**config.mk**
```make
export PLATFORM = ihp-sg13g2
export DESIGN_NAME = bank_scheduler
export DESIGN_NICKNAME = d
export VERILOG_FILES = /design/src/rtl/bank_scheduler.sv
export SDC_FILE = /design/constraint.sdc
export NUM_CORES = 1
export LEC_CHECK = 0
export ABC_AREA = 1
export BUFFER_PORTS_ARGS = -buffer_cell sg13g2_buf_4
export CAP_MARGIN = 25
export CORE_UTILIZATION = 45
export CTS_CLUSTER_DIAMETER = 80
export DETAILED_ROUTE_END_ITERATION = 8
export GPL_TIMING_DRIVEN = 1
export PLACE_DENSITY = 0.68
export SLEW_MARGIN = 20
export SYNTH_ARGS = -nofsm -noshare
export SYNTH_HDL_FRONTEND = slang
export SYNTH_SLANG_ARGS = --single-unit
```
**constraint.sdc**
```tcl
create_clock -name clk -period 2.93 [get_ports clk]
set_clock_uncertainty 0.2 [all_clocks]
set_input_delay 0.1465 -clock clk [delete_from_list [all_inputs] [get_ports clk]]
set_output_delay 0.1465 -clock clk [all_outputs]
set_load 0.01 [all_outputs]
```
**src/rtl/bank_scheduler.sv**
```systemverilog
`default_nettype none
// +----------------------------------------------------------------------------+
// | bank_scheduler: streams each bank of the digit ROM into the max-joltage      |
// | engine, collects one result per bank and accumulates the total score.       |
// | Revision: 1.0                                                               |
// +----------------------------------------------------------------------------+
module bank_scheduler #(
   parameter int NUM_BANKS = 200,
   parameter int BANK_LEN  = 100,
   parameter int ADDR_W    = 15,
   parameter int RESULT_W  = 8,
   parameter int SCORE_W   = 32
) (
   input  logic                clk,
   input  logic                rst,
   output logic [ADDR_W-1:0]   rom_addr,
   input  logic [3:0]          rom_data,
   output logic                eng_start,
   output logic                eng_valid,
   output logic [3:0]          eng_digit,
   output logic                eng_last,
   input  logic                eng_ready,
   input  logic [RESULT_W-1:0] eng_result,
   input  logic                eng_result_valid,
   output logic [SCORE_W-1:0]  score,
   output logic [15:0]         bank_idx,
   output logic                busy,
   output logic                done,
   output logic                err
);

   localparam int                 CNT_W       = $clog2(BANK_LEN + 1);
   localparam logic [CNT_W-1:0]   LEN_C       = CNT_W'(BANK_LEN);
   localparam logic [CNT_W-1:0]   LAST_C      = CNT_W'(BANK_LEN - 1);
   localparam logic [15:0]        LAST_BANK_C = 16'(NUM_BANKS - 1);
   localparam logic [ADDR_W-1:0]  END_ADDR_C  = ADDR_W'(NUM_BANKS * BANK_LEN - 1);

   typedef enum logic [2:0] {
      S_IDLE   = 3'd0,
      S_STREAM = 3'd1,
      S_WAIT   = 3'd2,
      S_ACCUM  = 3'd3,
      S_DONE   = 3'd4
   } state_t;

   state_t              state_q, state_d;
   logic [ADDR_W-1:0]   rom_addr_q, rom_addr_d;
   logic [CNT_W-1:0]    issued_q, issued_d;
   logic [CNT_W-1:0]    accepted_q, accepted_d;
   logic                pend_q, pend_d;
   logic [1:0][3:0]     skid_q, skid_d;
   logic                rd_ptr_q, rd_ptr_d;
   logic                wr_ptr_q, wr_ptr_d;
   logic [1:0]          cnt_q, cnt_d;
   logic                started_q, started_d;
   logic [SCORE_W-1:0]  score_q, score_d;
   logic [15:0]         bank_idx_q, bank_idx_d;
   logic                err_q, err_d;

   logic                streaming;
   logic [3:0]          head;
   logic                fire;
   logic                push;
   logic                pop;
   logic [2:0]          occ;
   logic                issue;

   // pend_q marks that rom_data carries a digit this cycle; it bypasses the
   // skid buffer when the buffer is empty so the first digit costs no cycle.
   assign streaming = (state_q == S_STREAM);
   assign head      = (cnt_q != 2'd0) ? skid_q[rd_ptr_q] : rom_data;
   assign eng_valid = streaming && ((cnt_q != 2'd0) || pend_q);
   assign eng_digit = eng_valid ? head : 4'd0;
   assign eng_last  = eng_valid && (accepted_q == LAST_C);
   assign eng_start = eng_valid && !started_q;
   assign fire      = eng_valid && eng_ready;
   assign pop       = fire && (cnt_q != 2'd0);
   assign push      = pend_q && !(fire && (cnt_q == 2'd0));

   // Occupancy after this cycle; a new read may only be issued if its data
   // is guaranteed a slot when it returns.
   assign occ   = {1'b0, cnt_q} + {2'b00, pend_q} - {2'b00, fire};
   assign issue = streaming && (issued_q != LEN_C) && (occ <= 3'd1);

   always_comb begin
      state_d    = state_q;
      rom_addr_d = rom_addr_q;
      issued_d   = issued_q;
      accepted_d = accepted_q;
      pend_d     = 1'b0;
      skid_d     = skid_q;
      rd_ptr_d   = rd_ptr_q;
      wr_ptr_d   = wr_ptr_q;
      cnt_d      = cnt_q;
      started_d  = started_q;
      score_d    = score_q;
      bank_idx_d = bank_idx_q;
      err_d      = err_q | (eng_result_valid && (state_q != S_WAIT));

      case (state_q)
         S_IDLE: state_d = S_STREAM;

         S_STREAM: begin
            pend_d = issue;
            if (issue) begin
               issued_d = issued_q + 1'b1;
               if (rom_addr_q != END_ADDR_C) rom_addr_d = rom_addr_q + 1'b1;
            end
            if (push) begin
               skid_d[wr_ptr_q] = rom_data;
               wr_ptr_d         = ~wr_ptr_q;
            end
            if (pop) rd_ptr_d = ~rd_ptr_q;
            cnt_d = occ[1:0];
            if (eng_valid) started_d = 1'b1;
            if (fire) begin
               accepted_d = accepted_q + 1'b1;
               if (eng_last) state_d = S_WAIT;
            end
         end

         // Score is added on the pulse edge so it is visible one cycle later.
         S_WAIT: begin
            if (eng_result_valid) begin
               score_d = score_q + SCORE_W'(eng_result);
               state_d = S_ACCUM;
            end
         end

         S_ACCUM: begin
            issued_d   = '0;
            accepted_d = '0;
            started_d  = 1'b0;
            if (bank_idx_q == LAST_BANK_C) begin
               state_d = S_DONE;
            end else begin
               bank_idx_d = bank_idx_q + 16'd1;
               state_d    = S_STREAM;
            end
         end

         S_DONE: state_d = S_DONE;

         default: state_d = S_IDLE;
      endcase
   end

   always_ff @(posedge clk or posedge rst) begin
      if (rst) begin
         state_q    <= S_IDLE;
         rom_addr_q <= '0;
         issued_q   <= '0;
         accepted_q <= '0;
         pend_q     <= 1'b0;
         skid_q     <= '0;
         rd_ptr_q   <= 1'b0;
         wr_ptr_q   <= 1'b0;
         cnt_q      <= 2'd0;
         started_q  <= 1'b0;
         score_q    <= '0;
         bank_idx_q <= '0;
         err_q      <= 1'b0;
      end else begin
         state_q    <= state_d;
         rom_addr_q <= rom_addr_d;
         issued_q   <= issued_d;
         accepted_q <= accepted_d;
         pend_q     <= pend_d;
         skid_q     <= skid_d;
         rd_ptr_q   <= rd_ptr_d;
         wr_ptr_q   <= wr_ptr_d;
         cnt_q      <= cnt_d;
         started_q  <= started_d;
         score_q    <= score_d;
         bank_idx_q <= bank_idx_d;
         err_q      <= err_d;
      end
   end

   assign rom_addr = rom_addr_q;
   assign score    = score_q;
   assign bank_idx = bank_idx_q;
   assign busy     = (state_q == S_STREAM) || (state_q == S_WAIT) || (state_q == S_ACCUM);
   assign done     = (state_q == S_DONE);
   assign err      = err_q;

endmodule
`default_nettype wire

```
# ---- Word-level counts from Yosys, hierarchy flattened
# Index checks and enable logic that the tools add are counted.
dict set report classes {
  bitwise_logic 4
  mux 19
  eq_ne 14
  n_lt_le_gt_ge 4
  addsub 7
  n_reduce_logical 29
}
# cell n
set ops {}
lappend ops {{$add 32x8->32} 1}
lappend ops {{$pmux 7 s2} 2}
lappend ops {{$mux 4} 5}
lappend ops {{$add 16x1->16 const B} 1}
lappend ops {{$eq 16x8->1 const B} 1}
lappend ops {{$add 15x1->15 const B} 1}
lappend ops {{$ne 15x15->1 const B} 1}
lappend ops {{$pmux 3 s5} 1}
lappend ops {{$add 7x1->7 const B} 2}
lappend ops {{$mux 7} 2}
lappend ops {{$reduce_and 2->1} 7}
lappend ops {{$mux 3} 4}
lappend ops {{$logic_and 1x1->1} 11}
lappend ops {{$bwmux 8} 1}
lappend ops {{$eq 7x7->1 const B} 1}
lappend ops {{$ne 7x7->1 const B} 1}
lappend ops {{$eq 3x2->1 const B} 2}
lappend ops {{$ne 2x2->1 const B} 3}
lappend ops {{$reduce_and 3->1} 2}
lappend ops {{$demux 4 s1} 1}
lappend ops {{$lt 1x2->1 const B} 2}
lappend ops {{$ne 2x1->1 const B} 2}
lappend ops {{$reduce_bool 2->1} 2}
lappend ops {{$add 2x1->3} 1}
lappend ops {{other kinds (14)} 20}
dict set report word_totals {
  ff_bits 95
  in_bits 16
}

# ---- Depth between registers and ports, before layout
# Gate-level depths: netlist (run 1).
dict set report depth {
  word_depth 9
  depth_mapped 19
  depth_no_buf 17
}

# ---- Worst setup path before layout (run 1)
# OpenSTA, ideal clock, no wires.
dict set report synth_path {
  path_type {flip-flop to flip-flop}
  start {register state_q[0]}
  end {register rom_addr_q[10], in the netlist rom_addr[10]}
  path_slack_ns 1.047
  t_arrival_ns 1.559
  path_buffers 2
  stages_incl_launch_ff 19
  setup_time_ns 0.124
  cell_sequence {dfrbpq_1 > inv_2 > nor2_2 > inv_2 > nor2_2 > o21ai_1 > buf_4 > inv_4 > nand2_2 > xnor2_1 > nand2_2 > xor2_1 > nand2_2 > nor2b_2 > buf_8 > nand2_2 > nor2_2 > nand3_1 > xnor2_1}
}
dict set report synth_via {
  elab_chain_len 7
  elab_cells_between_ends 8
  classes_between {add/sub: 1; order compare: 1; eq/ne: 1; reduce/logical: 5}
}
# item line
set synth_rtl {}
lappend synth_rtl {{from (decl)} 46} ;# state_t state_q, state_d;
lappend synth_rtl {{from (signal assigned)} 164} ;# state_q <= state_d;
lappend synth_rtl {{$eq 3x1->1} 70} ;# assign streaming = (state_q == S_STREAM);
lappend synth_rtl {{$logic_and 1x1->1} 72} ;# assign eng_valid = streaming && ((cnt_q != 2'd0) || pend_q);
lappend synth_rtl {{net eng_valid} 19} ;# output logic eng_valid,
lappend synth_rtl {{$logic_and 1x1->1} 76} ;# assign fire = eng_valid && eng_ready;
lappend synth_rtl {{$sub 3x1->3} 82} ;# assign occ = {1'b0, cnt_q} + {2'b00, pend_q} - {2'b00, fire};
lappend synth_rtl {{$le 3x1->1} 83} ;# assign issue = streaming && (issued_q != LEN_C) && (occ <= 3'd1);
lappend synth_rtl {{$logic_and 1x1->1} 83}
lappend synth_rtl {{$reduce_and 3->1 (no line)} -}
lappend synth_rtl {{to (signal assigned)} 165} ;# rom_addr_q <= rom_addr_d;
lappend synth_rtl {{to (decl)} 47} ;# logic [ADDR_W-1:0] rom_addr_q, rom_addr_d;
# The timed path passes the listed nets, and every way through them passes these cells.
# A chain may end at the register's enable or synchronous reset.

# ---- Worst setup path in the final report (run 1)
dict set report layout_path {
  start {input port eng_result[0]}
  end {register score_q[30], in the netlist score[30]}
}
dict set report layout_via {
  elab_chain_len 1
}
# item line
set layout_rtl {}
lappend layout_rtl {{from (decl)} 23} ;# input logic [RESULT_W-1:0] eng_result,
lappend layout_rtl {{$add 32x8->32} 125} ;# score_d = score_q + SCORE_W'(eng_result);
lappend layout_rtl {{to (signal assigned)} 174} ;# score_q <= score_d;
lappend layout_rtl {{to (decl)} 56} ;# logic [SCORE_W-1:0] score_q, score_d;
# No other way between the ends.

==> results of run 1 <==
-- worst register-to-register path, stage delays in order, from the launching register on --
cell and delay, ns:
dfrbpq_1 0.21, nand2_1 0.09, o21ai_1 0.15, nand2_1 0.08, nand2_1 0.06, nand2_1 0.07, nand3_1 0.06, nand3_1 0.10
nand2_1 0.05, nand2_1 0.08, nand2_1 0.06, nand4_1 0.35, nor3_2 0.33, nand3_1 0.16, nand2_1 0.06, nand2_1 0.04
-- logic make-up (layout without fill, tap and decap cells) --
group	after synthesis	after routing	synth area share [%]
AOI/OAI and AO/OA	60	60	6.93
buffers and inverters	71	207	5.26
DFF	95	95	56.4
xor gates and xnor gates	58	58	10.2
and+or+nand+nor	211	211	21.2
-- layout make-up --
class / instances / area, um^2 / share of cell area, %
multi-input cells: 329 / 3160 / 30.8
inverters: 64 / 357 / 3.48
repair buffers: 125 / 1700 / 16.6
clock inverters: 1 / 5.44 / 0.0530
flip-flops and latches: 95 / 4650 / 45.3
clock buffers: 17 / 392 / 3.82
-- power by group through the flow --
stage	Sequential, mW	Combinational (mW)	Clock [mW]
6_report	2.34	1.07	0.725
5_1_grt	2.37	1.21	0.790
4_1_cts	2.35	1.08	0.743
3_5_place_dp	2.37	1.04	0
3_3_place_gp	2.35	1.02	0
2_1_floorplan	2.34	0.689	0
-- cells in the mapped netlist, drive strengths merged --
cell type / number / share of area [%]
nor3: 18 / 2.2
nand3: 17 / 1.9
a21oi: 33 / 3.6
dfrbpq: 95 / 56
inv: 64 / 4.3
nor4: 5 / 0.66
nor2: 58 / 5.3
o21ai: 21 / 2.3
a21o: 1 / 0.15
and3: 1 / 0.15
nand2: 77 / 6.9
xnor2: 43 / 7.6
a22oi: 1 / 0.13
nand4: 9 / 1.2
xor2: 15 / 2.6
and2: 2 / 0.22
a221oi: 4 / 0.70
nor2b: 17 / 1.9
buf: 7 / 0.92
or2: 2 / 0.22
nand2b: 5 / 0.55
-- final timing paths --
kind / startpoint / end / slack, ns / depth (start not counted)
min reg2reg: score[31]$_DFFE_PP0P_ / score[31]$_DFFE_PP0P_ / 0.08 / 1
max in group asynchronous: rst / skid_q[0]$_DFFE_PP0P_ / 1.51 / 6
min in group asynchronous: rst / rom_addr[6]$_DFFE_PP0P_ / 0.29 / 3
min: eng_result[1] / score[1]$_DFFE_PP0P_ / 0.03 / 5
max reg2reg: score[0]$_DFFE_PP0P_ / score[30]$_DFFE_PP0P_ / 0.67 / 15
max: eng_result[0] / score[30]$_DFFE_PP0P_ / 0.63 / 17
-- layer usage --
metal	GRT usage, %	part of all wire [%]	wire length, um	up-vias
Metal3	10.9	43	6190	39
Metal4	0	0.78	112	0
Metal2	18.1	56	8100	1537
Metal1	-	-	-	1929
Metal5	0	0	0	-
-- sequential cells by signal, indices dropped and copies added, names as in the netlist --
register    cells
issued_q        7
skid_q          8
rd_ptr_q        1
bank_idx       16
wr_ptr_q        1
rom_addr       15
accepted_q      7
started_q       1
cnt_q           2
state_q         3
score          32
pend_q          1
err             1
-- cell usage in the layout, fill, tap and decap left out, types with 4 or more instances in the layout --
cell,count
nand2b_1,5
nand2_2,4
nor2_1,53
dfrbpq_1,95
a21oi_1,33
inv_1,62
nor3_1,16
buf_8,16
buf_4,89
a221oi_1,4
nand3_1,17
xor2_1,15
nand2_1,73
o21ai_1,21
nor2_2,5
nor2b_1,16
nand4_1,9
dlygate4sd3_1,17
buf_1,20
xnor2_1,43
nor4_1,5
-- stage by stage --
step                      setup slack, ns  hold WS [ns]  instances  total power [mW]  area [um^2]
after floorplan                     0.737        0.0620        495              3.03         8250
after global placement              0.700        0.0743        596              3.37         9600
after detailed placement            0.629        0.0780        596              3.40         9600
after CTS                           0.618       0.00737        631              4.17        10300
after global routing                0.393        0.0421        631              4.37        10300
final                               0.630        0.0327        631              4.14        10300
==> out/results.txt, run 1 <==
Worst setup EP type - flop
Num rows - 35
Worst relative slew slack - 82.9%
Core box area - 0.0178 mm^2
Overall die width - 170 um
Status - finished with violations
Fill cells - 951
NumNets Final - 648
H-tree Lvls - 4
Internal power - 3.10 mW
Clk pwr share - 17.5%
Tapcells - 0
Largest net degree at the start of global routing - 17
Clk slew on worst S/H paths - 0.03 ns
RSZ-0062 raised after global routing - no
Gr usage total - 7.07%
Cts hold-fix bufs - 17
Initial antenna violation count - 0
Worst slew pin tran - 0.428 ns
CTS sink cnt - 95
CTS tree - built
Startpoint class of the critical path - primary input
Final Cycle Share - 78.5%
Clock Path Buffers - 2
Die Y - 170 um
Mapped cell area - 0.00825 mm^2
Resized Gates After CTS - 0
Share of post-route cells with drive strength above 1 - 19.0%
Comb power frac - 25.9%
GRT overflow - 0
Fin. max-slew vios - 0
Crit path arrival time - 2.32 ns
First-pass GRT wire length - 23700 um
Root buf cell - buf_4
Initial DRC count - 155
Fin crit period - 2.30 ns
CP max stage delay - 0.35 ns
Max-fanout violation count - 1
Initial Util - 46.2%
IO Pins - 89
Syn Area/Cell - 16.7 um^2
Worst vdd ir - 5.84 mV
Switch share - 25.1%
Distinct cells, synth - 30
Vias/cell - 5.55
Post-DR wirelength/cell - 22.8 um
Final ANT Viol Nets - 0
Placer Congestion - 0.517
Crit path cell chain - dlygate4sd3_1 > buf_4 > nand2_1 > o21ai_1 > nand2_1 > nand2_1 > nand2_1 > nand3_1 > nand3_1 > nand2_1 > nand2_1 > nand2_1 > nand4_1 > nor3_2 > nand3_1 > nand2_1 > nand2_1
Vias in the first global route - 3767
Via count - 3505
Sequential share of the synthesized area - 56.4%
Die area - 0.0290 mm^2
Worst path most repeated cell - nand2_1
Port bufs - 88
Max-cap viol count - 0
Psw - 1.04 mW
Power density cells - 403 mW/mm^2
Critical path type - primary input to flop
Final setup violation count - 0
Leakage - 543 nW
Yosys warns - 1
Mapped Cells - 495
Worst-skew pair later-pin latency - 0.33 ns
#FFs+latches synth - 95
Hold WC Path Type - primary input to flop
TritonCTS buffer count - 17
Util after Layout - 57.6%
Fin. Hold Viols - 0
WP buf/inv - 2
ANT cells - 0
Fmax - 435 MHz
DRC viols - 0
Cell family with most CP delay - simple AND/OR/NAND/NOR gates
Drt total wl - 14400 um
Setup TNS - 0 ns
Pre-antenna DRT Iters - 4
Seq pwr share - 56.6%
Net count after synthesis - 511
CP max-delay cell - dlygate4sd3_1
Failing checks - fanout limit
Worst EP required - 2.95 ns
Area Growth Syn to Fin - 24.5%
HPWL after DPL - 11400 um
CP max FO - 8
Postcts setup bufs - 0
Power figures use the tool's default switching activity.
==> run 2, diff against run 1 <==
--- a/config.mk
+++ b/config.mk
@@ -5,14 +5,14 @@
 export SDC_FILE = /design/constraint.sdc
 export NUM_CORES = 1
 export LEC_CHECK = 0
-export ABC_AREA = 1
+export ABC_AREA = 0
 export BUFFER_PORTS_ARGS = -buffer_cell sg13g2_buf_4
 export CAP_MARGIN = 25
 export CORE_UTILIZATION = 45
 export CTS_CLUSTER_DIAMETER = 80
 export DETAILED_ROUTE_END_ITERATION = 8
 export GPL_TIMING_DRIVEN = 1
-export PLACE_DENSITY = 0.68
+export PLACE_DENSITY = 0.7
 export SLEW_MARGIN = 20
 export SYNTH_ARGS = -nofsm -noshare
 export SYNTH_HDL_FRONTEND = slang
==> constraint.sdc (replaced) <==
create_clock -name clk -period 1.9 [get_ports clk]
set_clock_uncertainty 0.2 [all_clocks]
set_input_delay 0.095 -clock clk [delete_from_list [all_inputs] [get_ports clk]]
set_output_delay 0.095 -clock clk [all_outputs]
set_load 0.01 [all_outputs]
==> out/results.txt, run 2 <==
Final ANT Viol Nets - 0
Overall power - 5.55 mW
Place WS - 0.123 ns
Largest register FFs - 32
Tapcells - 0
Fin. Hold Viols - 0
Fmax - 566 MHz
Core box area - 0.0187 mm^2
Num rows - 36
Clock Path Buffers - 2
Worst r2r path cells - 7
Metal2 wire length - 8960 um
Main area contributors after synthesis - dfrbpq_1 54%, xnor2_1 8.9%, nor2_1 4.0%
Net count after synthesis - 500
Post-Place Cells - 582
Area Growth Syn to Fin - 22.9%
Distinct cells, synth - 32
Die area - 0.0301 mm^2
Yosys warns - 1
Initial Util - 46.0%
Pre-antenna DRT Iters - 4
Worst slew pin tran - 0.403 ns
Mapped Cells - 484
Most frequent cell after synthesis - dfrbpq_1
Clk slew on worst S/H paths - 0.04 ns
Status - finished with violations
Largest net degree at the start of global routing - 17
Top Layer Used - Metal4
Fin crit period - 1.77 ns
Metal3 WL - 6090 um
CP max FO - 4
Fin worst setup slack - 0.132 ns
Most frequent cells in the layout - 95 x dfrbpq_1, 90 x buf_4, 53 x xnor2_1
Prevailing post-synth register cell - dfrbpq_1
Worst-skew pair later-pin latency - 0.33 ns
Vias in the first global route - 3878
ANT cells - 0
Mapped cell area - 0.00863 mm^2
Gr usage total - 7.07%
Drt total wl - 15300 um
Synth top area share - 53.9%
Finished Layout Cells - 618
Switch share - 21.0%
Placer Congestion - 0.508
Fin. max-slew vios - 0
Setup TNS - 0 ns
Sequential share of the synthesized area - 53.9%
Internal power - 4.38 mW
Port bufs - 88
Largest area contributor in the netlist - dfrbpq_1
Seq pwr share - 61.1%
Comb power frac - 18.8%
Final Cycle Share - 93.0%
Die Y - 173 um
Root buf cell - buf_4
Fill cells - 995
Worst vdd ir - 17.5 mV
Vias/cell - 5.89
DR WL Metal4 - 243 um
IO Pins - 89
Via count - 3638
Post-DR wirelength/cell - 24.8 um
DRC viols - 0
CTS tree - built
HPWL after DPL - 11900 um
First-pass GRT wire length - 24900 um
CTS sink cnt - 95
Share of post-route cells with drive strength above 1 - 18.9%
NumNets Final - 635
TritonCTS buffer count - 17
Clk pwr share - 20.1%
Startpoint class of the critical path - flop
Worst relative slew slack - 83.9%
Commonest cells in the netlist - 95 x dfrbpq_1, 53 x xnor2_1, 48 x nor2_1
Hold WC Path Type - flop to flop
Worst EP required - 1.91 ns
Max-cap viol count - 0
Initial DRC count - 159
Worst setup EP type - flop
Failing checks - fanout limit
Critical Path End - score[31]$_DFFE_PP0P_
Psw - 1.17 mW
Power density cells - 523 mW/mm^2
#FFs+latches synth - 95
CP startpoint - score[17]$_DFFE_PP0P_
Setup slack, reg-to-reg - 0.13 ns
Max-fanout violation count - 1
Syn Area/Cell - 17.8 um^2
Initial antenna violation count - 0
Most common cell after layout, fill and taps aside - dfrbpq_1
Critical path type - flop to flop
GRT overflow - 0
Final setup violation count - 0
Overall die width - 173 um
Crit path arrival time - 1.78 ns
H-tree Lvls - 4
Leakage - 583 nW
Critical R2R Launch - score[17]$_DFFE_PP0P_
Reg2reg end - score[31]$_DFFE_PP0P_
-- run 2: stage by stage --
stage | hold WS, ns | util [%] | instance area, um^2
final | 0.0897 | 56.6 | 10600
after global routing | 0.108 | 56.6 | 10600
after CTS | 0.0934 | 56.4 | 10600
after detailed placement | 0.0832 | 52.9 | 9910
after global placement | 0.0709 | 52.9 | 9910
after floorplan | 0.00971 | - | 8630
-- run 2: cells by family (layout without fill, tap and decap cells) --
family	count (synthesis)	count (layout)	synth area share (%)
flops	95	95	53.9
simple gates	192	192	19.6
buf+inv	54	188	4.65
xor+xnor	76	76	12.8
mux	15	15	3.15
compound gates	52	52	5.86
-- run 2: area by class of cell --
| type | instances | area (um^2) | share of cell area (%) |
|---|---|---|---|
| Sequential cell | 95 | 4650 | 43.9 |
| Multi-Input combinational cell | 335 | 3590 | 33.8 |
| Timing Repair Buffer | 135 | 1770 | 16.7 |
| Clock buffer | 17 | 392 | 3.70 |
| Inverter | 35 | 192 | 1.81 |
| Clock inverter | 1 | 5.44 | 0.0513 |
-- run 2: worst min-delay path by stage --
stage	from	end	slack (ns)	cells past startpoint
3_5_place_dp	score[19]$_DFFE_PP0P_	score[19]$_DFFE_PP0P_	0.08	1
4_1_cts	score[19]$_DFFE_PP0P_	score[19]$_DFFE_PP0P_	0.09	1
6_report	started_q$_DFFE_PP0P_	started_q$_DFFE_PP0P_	0.09	2
3_3_place_gp	score[31]$_DFFE_PP0P_	score[31]$_DFFE_PP0P_	0.07	1
5_1_grt	score[31]$_DFFE_PP0P_	score[31]$_DFFE_PP0P_	0.11	1
2_1_floorplan	eng_result[0]	score[0]$_DFFE_PP0P_	0.01	2
-- run 2: what timing repair did --
| action | CTS | global route |
|---|---|---|
| setup buffers | 0 | 2 |
| gates resized for setup | 0 | 3 |
| endpoints found under the setup margin | 0 | 8 |
| hold buffers | 16 | 0 |
| hold endpoints to repair | 32 | 0 |
-- run 2: metal layers --
| layer | vias up | GRT usage (%) |
|---|---|---|
| Metal5 | - | 0 |
| Metal4 | 0 | 0.0747 |
| Metal3 | 46 | 9.92 |
| Metal2 | 1648 | 19.4 |
| Metal1 | 1944 | - |
-- run 2: power groups by stage --
| stage | logic, mW | clock network (mW) | registers [mW] |
|---|---|---|---|
| 3_3_place_gp | 0.999 | 0 | 3.41 |
| 6_report | 1.04 | 1.11 | 3.39 |
| 3_5_place_dp | 1.03 | 0 | 3.42 |
| 4_1_cts | 1.06 | 1.15 | 3.39 |
| 2_1_floorplan | 0.755 | 0 | 3.34 |
| 5_1_grt | 1.15 | 1.22 | 3.43 |
-- run 2: worst max-delay path, cell delays in order (launching register included) --
cell and delay [ns]:
dfrbpq_1 0.23, and4_1 0.20, nand3_1 0.16, nor3_1 0.21
nand3_1 0.20, or2_1 0.17, nor4_1 0.14, xor2_1 0.14
==> run 3, diff against run 2 <==
--- a/config.mk
+++ b/config.mk
@@ -6,13 +6,13 @@
 export NUM_CORES = 1
 export LEC_CHECK = 0
 export ABC_AREA = 0
-export BUFFER_PORTS_ARGS = -buffer_cell sg13g2_buf_4
 export CAP_MARGIN = 25
 export CORE_UTILIZATION = 45
 export CTS_CLUSTER_DIAMETER = 80
 export DETAILED_ROUTE_END_ITERATION = 8
+export DONT_BUFFER_PORTS = 1
 export GPL_TIMING_DRIVEN = 1
-export PLACE_DENSITY = 0.7
+export RECOVER_POWER = 25
 export SLEW_MARGIN = 20
 export SYNTH_ARGS = -nofsm -noshare
 export SYNTH_HDL_FRONTEND = slang
==> out/results.txt, run 3 (synthesis gave the netlist of run 2 again) <==
Status - finished with violations
Failing checks - hold timing, fanout limit
Overall die width - 173 um
Final Cycle Share - 94.9%
Tapcells - 0
Hold Crit Depth - 6
Worst vdd ir - 6.86 mV
Fin. Hold Viols - 1
Worst relative slew slack - 83.6%
Vias/cell - 6.26
Core box area - 0.0187 mm^2
Drt total wl - 14800 um
Fin worst setup slack - 0.0974 ns
Max-cap viol count - 0
Setup TNS - 0 ns
NumNets Final - 558
Gr usage total - 6.76%
Worst EP required - 1.91 ns
Worst-skew pair later-pin latency - 0.34 ns
Die area - 0.0301 mm^2
Setup slack, reg-to-reg - 0.1 ns
Vias in the first global route - 3428
First-pass GRT wire length - 23400 um
Psw - 1.13 mW
Fmax - 555 MHz
Comb power frac - 15.4%
Largest register FFs - 32
Most frequent cells in the layout - 92 x dfrbpq_1, 53 x xnor2_1, 47 x nor2_1
Critical R2R Launch - score[1]$_DFFE_PP0P_
Final ANT Viol Nets - 0
ANT cells - 0
IO Pins - 89
Max-fanout violation count - 1
Worst slew pin tran - 0.412 ns
CTS tree - built
Power density cells - 568 mW/mm^2
Via count - 3385
Post-Place Cells - 501
Post-DR wirelength/cell - 27.4 um
Pre-antenna DRT Iters - 4
Share of post-route cells with drive strength above 1 - 6.10%
Clk pwr share - 20.8%
Port bufs - 0
HPWL after DPL - 11500 um
Placer Congestion - 0.506
Most common cell after layout, fill and taps aside - dfrbpq_1
Fill cells - 1042
Initial antenna violation count - 0
Worst setup EP type - flop
Clk slew on worst S/H paths - 0.04 ns
TritonCTS buffer count - 17
Initial Util - 46.0%
Fin crit period - 1.80 ns
Seq pwr share - 63.8%
Hold WC Path Type - primary input to flop
Switch share - 21.0%
CP max FO - 4
DRC viols - 0
Num rows - 36
Hold EP - score[7]$_DFFE_PP0P_
Internal power - 4.23 mW
Leakage - 634 nW
Die Y - 173 um
Startpoint class of the critical path - flop
Critical path type - flop to flop
Largest net degree at the start of global routing - 17
Finished Layout Cells - 541
GRT overflow - 0
Worst hold slack - -0.00492 ns
Crit path arrival time - 1.81 ns
Root buf cell - buf_4
Reg2reg end - score[6]$_DFFE_PP0P_
Fin. max-slew vios - 0
Initial DRC count - 171
Clock Path Buffers - 2
Final setup violation count - 0
Hold path startpoint - eng_result[4]
Area Growth Syn to Fin - 9.27%
Worst r2r path cells - 9
RSZ-0062 raised after global routing - no
H-tree Lvls - 4
Place WS - 0.0558 ns
CTS sink cnt - 95
## run 3: changes by cell type in the layout (fill, tap and decap cells not counted), sizes merged
| cell | before | now |
|---|---|---|
| buf | 136 | 57 |
| dlygate4sd3 | 16 | 18 |
## run 3: cell type report
| type | instances | area (um^2) | area share [%] |
|---|---|---|---|
| sequential | 95 | 4660 | 49.4 |
| timing repair buffer | 58 | 588 | 6.23 |
| inverter | 35 | 191 | 2.02 |
| clock buffer | 17 | 392 | 4.16 |
| multi-input combinational | 335 | 3590 | 38.1 |
| clock inverter | 1 | 5.44 | 0.0577 |
## run 3: worst max path at each step
stage | startpoint | endpoint
2_1_floorplan | state_q[2]$_DFFE_PP0P_ | rom_addr[14]$_DFFE_PP0P_
3_3_place_gp | score[17]$_DFFE_PP0P_ | score[31]$_DFFE_PP0P_
3_5_place_dp | score[1]$_DFFE_PP0P_ | score[19]$_DFFE_PP0P_
4_1_cts | score[1]$_DFFE_PP0P_ | score[6]$_DFFE_PP0P_
5_1_grt | state_q[0]$_DFFE_PP0P_ | bank_idx[15]$_DFFE_PP0P_
6_report | score[1]$_DFFE_PP0P_ | score[6]$_DFFE_PP0P_
## run 3: repair_timing
action | 4_1_cts | 5_1_grt
setup buffers | 0 | 4
setup endpoints to repair | 0 | 17
resized for setup | 0 | 8
hold endpoints to repair | 54 | 0
hold buffers | 19 | 0
## run 3: worst max-delay path, cell delays in order (launching register included)
cell	delay, ns
dfrbpq_2	0.22
a22oi_1	0.11
o21ai_1	0.10
buf_1	0.10
a22oi_1	0.15
a21oi_2	0.14
xnor2_1	0.11
dlygate4sd3_1	0.39
nor2_1	0.07
xnor2_1	0.10
## run 3: power by group through the flow
stage	logic, mW	registers [mW]	clock network (mW)
floorplan	0.755	3.34	0
global placement	0.769	3.43	0
detailed placement	0.787	3.45	0
CTS	0.832	3.42	1.15
global route	0.921	3.45	1.22
finish	0.827	3.42	1.11
## run 3: routing by layer
layer / GRT usage (%) / share of wire, % / wire, um
Metal2: 17.9 / 57 / 8470
Metal3: 10.1 / 41 / 6140
Metal4: 0.0149 / 1.2 / 175
Metal5: 0 / 0.12 / 18
## run 3: metrics by stage
| stage | area, um^2 | power (mW) | utilization, % | hold WS, ns |
|---|---|---|---|---|
| final | 9430 | 5.36 | 50.3 | -0.00492 |
| after CTS | 9390 | 5.40 | 50.1 | 0.0128 |
| after floorplan | 8630 | 4.09 | - | 0.00971 |
| after global routing | 9430 | 5.59 | 50.3 | 0.00604 |
| after global placement | 8680 | 4.20 | 46.3 | 0.0213 |
| after detailed placement | 8680 | 4.23 | 46.3 | 0.0218 |
